===== src/rtl/alu_accumulator.sv =====
// alu_accumulator: 8-bit accumulator ALU (ADD/ADC/SUB/LOAD) with a three-state IDLE/EXEC/DONE sequencer
module eightBitAdder (
    input  logic [7:0] x,
    input  logic [7:0] y,
    input  logic       c_in,
    output logic [7:0] sum,
    output logic       c_out,
    output logic       overflow
);
    assign {c_out, sum} = {1'b0, x} + {1'b0, y} + {8'b0, c_in};
    assign overflow = (x[7] == y[7]) && (sum[7] != x[7]);
endmodule

module alu_accumulator (
    input  logic       clk,
    input  logic       reset,
    input  logic       start,
    input  logic [1:0] op,
    input  logic [7:0] operand,
    output logic [7:0] acc,
    output logic       carry_flag,
    output logic       overflow_flag,
    output logic       zero_flag,
    output logic       negative_flag,
    output logic       busy,
    output logic       done
);
    localparam logic [1:0] IDLE = 2'b00;
    localparam logic [1:0] EXEC = 2'b01;
    localparam logic [1:0] DONE = 2'b10;
    localparam logic [1:0] OP_ADC  = 2'b01;
    localparam logic [1:0] OP_SUB  = 2'b10;
    localparam logic [1:0] OP_LOAD = 2'b11;

    logic [1:0] state;
    logic [1:0] op_r;
    logic [7:0] operand_r;
    logic [7:0] y;
    logic       c_in;
    logic [7:0] sum;
    logic       c_out;
    logic       ovf;
    logic [7:0] result;

    eightBitAdder u_adder (
        .x        (acc),
        .y        (y),
        .c_in     (c_in),
        .sum      (sum),
        .c_out    (c_out),
        .overflow (ovf)
    );

    // SUB is acc + ~operand + 1; ADC chains in the carry held from the previous op
    always_comb begin
        y      = (op_r == OP_SUB) ? ~operand_r : operand_r;
        c_in   = (op_r == OP_SUB) ? 1'b1 : (op_r == OP_ADC) ? carry_flag : 1'b0;
        result = (op_r == OP_LOAD) ? operand_r : sum;
    end

    assign busy = (state == EXEC) || (state == DONE);
    assign done = (state == DONE);

    // Sequencer: latch request in IDLE, commit result and flags in EXEC, pulse done in DONE
    always_ff @(posedge clk or posedge reset) begin
        if (reset) begin
            state         <= IDLE;
            op_r          <= 2'b00;
            operand_r     <= 8'h00;
            acc           <= 8'h00;
            carry_flag    <= 1'b0;
            overflow_flag <= 1'b0;
            zero_flag     <= 1'b0;
            negative_flag <= 1'b0;
        end else if (state == IDLE) begin
            if (start) begin
                op_r      <= op;
                operand_r <= operand;
                state     <= EXEC;
            end
        end else if (state == EXEC) begin
            acc           <= result;
            carry_flag    <= (op_r == OP_LOAD) ? 1'b0 : c_out;
            overflow_flag <= (op_r == OP_LOAD) ? 1'b0 : ovf;
            zero_flag     <= (result == 8'h00);
            negative_flag <= result[7];
            state         <= DONE;
        end else begin
            state <= IDLE;
        end
    end
endmodule


===== config.mk =====
export PLATFORM = asap7
export DESIGN_NAME = alu_accumulator
export DESIGN_NICKNAME = d
export VERILOG_FILES = /design/src/rtl/alu_accumulator.sv
export SDC_FILE = /design/constraint.sdc
export NUM_CORES = 1
export LEC_CHECK = 0
export BUFFER_PORTS_ARGS = -buffer_cell BUFx2_ASAP7_75t_R
export CAP_MARGIN = 10
export CORE_MARGIN = 2
export CORE_UTILIZATION = 40
export CORNER = TC
export DETAILED_ROUTE_END_ITERATION = 16
export SYNTH_ARGS = -nofsm -noshare
export SYNTH_HDL_FRONTEND = slang
export SYNTH_HIERARCHICAL = 1
export SYNTH_MINIMUM_KEEP_SIZE = 0
export SYNTH_SLANG_ARGS = --single-unit

===== constraint.sdc =====
# times in ps, capacitances in fF
create_clock -name clk -period 476 [get_ports clk]
set_clock_uncertainty 10 [all_clocks]
set_input_delay 119 -clock clk [delete_from_list [all_inputs] [get_ports clk]]
set_output_delay 119 -clock clk [all_outputs]
set_load 5 [all_outputs]

==> Implementation_results.wiki <==
{| class="wikitable"
! Metric !! Value
|-
| Status || finished, violations left
|-
| Violations in the final reports || setup timing
|-
| Area enclosed by the die boundary || approximately 140 sq um
|-
| Final Hold Viols || 0
|-
| Element type at the critical path start || register
|-
| Worst IR drop on VDD || between 0.003 and 0.004 V
|-
| Fin worst setup slack || -16.3 ps
|-
| Post-synthesis to final-layout area growth || 23.5%
|-
| Static leakage || slightly below 20 nW
|-
| Share of the yosys chip area belonging to registers || between 30% and 40%
|-
| Initial DRC count || 40
|-
| Total via count in the routed design || 1,659
|-
| Setup repair after global routing missed its margin || true
|-
| Slew of the pin with the lowest slew margin || between 150 and 200 ps
|-
| Arrival time worst endpoint || 516 ps
|-
| Mapped Area || around 24 sq um
|-
| DRT antenna net count || 0
|-
| Residual DRC count || 0
|-
| Crit path required time || approximately 500 ps
|-
| Wire length of the first global-routing pass || roughly 730 microns
|-
| Portion of the clock cycle consumed by the worst path in the final layout || 103%
|-
| Die span in x || between 10 and 15 microns
|-
| Mean number of vias per cell || 5.78
|-
| Inserted Clock Buffers || 3
|-
| Classification of the worst setup path || register to register
|-
| CTS Buffer Depth || 2
|-
| Final Total Pwr || a little under 0.5 mW
|-
| Clock insertion delay at the later pin of the skew report || roughly 50 ps
|-
| Final RePlAce weighted congestion || around 0.54
|-
| Max transition margin || 37.8%
|-
| Clock Sinks || 23
|-
| Timing-limited maximum frequency || about 2.0 GHz
|-
| Yosys reg bits || 23
|-
| Power per cell area || roughly 16,000 nW/um^2
|-
| Starting Density || between 40% and 50%
|-
| Vertical die dimension || about 12 microns
|-
| Count of TritonRoute iterations in the first routing pass || 2
|-
| Final-stage net count || roughly 250
|-
| Number of fill cells || ~330
|-
| Count of inserted antenna diode cells || 0
|-
| H-tree levels || 1
|-
| CTS resizes || 0
|-
| Number of warnings printed during yosys synthesis || 33
|-
| Remaining global-route overflow || 0
|-
| Top fanout value on the critical path || 4
|-
| Post-synthesis area per instance || approximately 0.14 sq um
|-
| Endpoint type of the worst setup path || register
|-
| Final critical path time including I/O delays and setup || between 400 and 500 ps
|-
| Number of standard cells after synthesis || roughly 170
|-
| Clk root buf || BUFx2_ASAP7_75t_R
|-
| Port bufs || 26
|-
| Final setup vio count || 1
|-
| Count of standard-cell rows || 28
|-
| CTS Hold Buffers Added || 0
|-
| Post-detailed-route wirelength per cell || roughly 1.6 microns
|-
| Number of max-slew violations in the final report || 0
|-
| Total detailed-routing wirelength || approximately 450 microns
|-
| Maximum Capacitance Violations || 0
|-
| Number of different library cells in the post-synthesis netlist || 34
|-
| Via count of the first global-routing pass || 1,512
|-
| Clock transition at the registers of the reported paths || 41 ps
|-
| Placeable core area || between 50 and 60 sq um
|-
| HP Class || register to register
|-
| Detail Placement HPWL || approximately 360 microns
|-
| Fraction of layout instances using a drive strength above 1 || a little under half
|-
| Pin count of the biggest net entering global routing || 24
|-
| Total GRT Usage || 4.12%
|-
| CTS tree || built
|-
| Worst hold slack || between 40 and 50 ps
|-
| Num ports || 27
|}
==> synth_stat cells, drive strengths merged <==
cell type  count  share of area, %
AO21           4               1.5
NAND3          1              0.67
AOI21          8               3.9
AO221          2               1.2
OR3            2              0.73
MAJ            5               2.8
BUF            7               3.4
AND4           1              0.43
XNOR2         16                11
AND5           1              0.49
OA21          11               4.7
OA22           1              0.61
NOR2           5               1.8
INV           22               4.1
OA211         10               4.9
TIEHI          1              0.18
OR4            2              0.85
OR2            5               2.0
XOR2           4               2.7
AND3           3               1.1
NAND2         23               8.4
FA             2               1.7
DFFASRHQN     23                36
OAI21          2              0.98
AOI211         1              0.73
AND2           3               1.3
AO22           3               1.6
==> path summary, 6_finish.rpt <==
check	startpoint	end	slack [ps]	cells after the start
max	op_r[1]	zero_flag	-16	15
min	acc[0]	acc[0]	45	1
max reg2reg	op_r[1]	zero_flag	-16	15
min reg2reg	acc[0]	acc[0]	45	1
max in group asynchronous	reset	acc[6]	317	2
min in group asynchronous	reset	state[0]	102	2
==> metal layers <==
layer  track usage, %  wire length (microns)  part of all wire [%]
M6                  0                      0                     0
M2               9.38                    192                    42
M7                  0                      0                     0
M4               1.75                     39                   8.6
M5               1.32                     17                   3.7
M3               7.68                    205                    45
==> sequential cells by signal (all words and copies together), names as in the netlist <==
signal         cells
op_r               2
state              2
acc                8
overflow_flag      1
zero_flag          1
carry_flag         1
operand_r          8
==> cells by family after synthesis <==
| group | Yosys count | share of synthesized area (%) |
|---|---|---|
| and+or+nand+nor | 46 | 17.8 |
| AOI/OAI and AO/OA | 42 | 20.1 |
| buffers and inverters | 29 | 7.44 |
| DFF | 23 | 36.5 |
| xor gates and xnor gates | 20 | 13.4 |
| adders and majority gates | 7 | 4.51 |
| other | 1 | 0.183 |
==> area by class of cell <==
cell class / count / area (sq um) / area share (%)
Clock buffer: 4 / 0.292 / 0.988
Tie cell: 23 / 1.01 / 3.41
Multi-Input combinational cell: 115 / 13.4 / 45.5
Timing Repair Buffer: 44 / 3.47 / 11.8
Tap cell: 56 / 1.63 / 5.53
Sequential cell: 23 / 8.72 / 29.5
Inverter: 22 / 0.977 / 3.31
==> cells in the final DEF (no fill, tap or decap) <==
| cell | instances |
|---|---|
| AO21x1_ASAP7_75t_R | 4 |
| NAND3x1_ASAP7_75t_R | 1 |
| AND4x1_ASAP7_75t_R | 1 |
| NOR2x1_ASAP7_75t_R | 5 |
| AOI21x1_ASAP7_75t_R | 8 |
| AO22x1_ASAP7_75t_R | 3 |
| INVx2_ASAP7_75t_R | 1 |
| OA211x2_ASAP7_75t_R | 10 |
| OR2x4_ASAP7_75t_R | 1 |
| OR2x2_ASAP7_75t_R | 4 |
| AND2x4_ASAP7_75t_R | 2 |
| OR4x1_ASAP7_75t_R | 2 |
| AND2x2_ASAP7_75t_R | 1 |
| AND5x1_ASAP7_75t_R | 1 |
| AO221x1_ASAP7_75t_R | 2 |
| OA22x2_ASAP7_75t_R | 1 |
| TIEHIx1_ASAP7_75t_R | 23 |
| AOI211x1_ASAP7_75t_R | 1 |
| BUFx3_ASAP7_75t_R | 18 |
| XNOR2x2_ASAP7_75t_R | 16 |
| FAx1_ASAP7_75t_R | 2 |
| DFFASRHQNx1_ASAP7_75t_R | 23 |
| INVx1_ASAP7_75t_R | 21 |
| MAJx3_ASAP7_75t_R | 1 |
| XOR2x2_ASAP7_75t_R | 4 |
| BUFx2_ASAP7_75t_R | 30 |
| OA21x2_ASAP7_75t_R | 11 |
| NAND2x1_ASAP7_75t_R | 23 |
| OAI21x1_ASAP7_75t_R | 2 |
| OR3x1_ASAP7_75t_R | 2 |
| MAJx2_ASAP7_75t_R | 4 |
| AND3x1_ASAP7_75t_R | 3 |
==> critical path, stage by stage, from the launching register on <==
cell and delay (ps):
DFFASRHQNx1_ASAP7_75t_R 68, INVx1_ASAP7_75t_R 19, AND2x4_ASAP7_75t_R 23, XNOR2x2_ASAP7_75t_R 38, FAx1_ASAP7_75t_R 27, INVx1_ASAP7_75t_R 20
FAx1_ASAP7_75t_R 23, INVx1_ASAP7_75t_R 19, OA22x2_ASAP7_75t_R 31, AO221x1_ASAP7_75t_R 27, OA211x2_ASAP7_75t_R 38, XNOR2x2_ASAP7_75t_R 30
OR3x1_ASAP7_75t_R 27, OR4x1_ASAP7_75t_R 33, AO221x1_ASAP7_75t_R 33, OAI21x1_ASAP7_75t_R 9
==> what timing repair did <==
item	CTS	global route
setup buffers	5	1
pin swaps	10	8
setup endpoints to repair	1	2
==> metrics by stage <==
step	utilization, %	cell area, sq um	setup slack, ps	setup TNS, ps	instances
2_1_floorplan	-	24.9	-38.5	-38.5	190
3_3_place_gp	49.5	28.7	-14.8	-14.8	277
3_5_place_dp	49.5	28.7	-21.4	-21.4	277
4_1_cts	50.8	29.4	-18.7	-18.7	286
5_1_grt	50.9	29.5	-29.1	-37.4	287
6_report	50.9	29.5	-16.3	-16.3	287
==> power breakdown <==
part           total [mW]  leakage, nW  switching (mW)  internal, mW
Sequential         0.0964         4.18          0.0172        0.0791
Clock              0.0261        0.273          0.0175       0.00861
Combinational       0.359         15.1           0.171         0.188
Total               0.481         19.5           0.206         0.276
No activity file was read; power rests on OpenSTA's default activity.
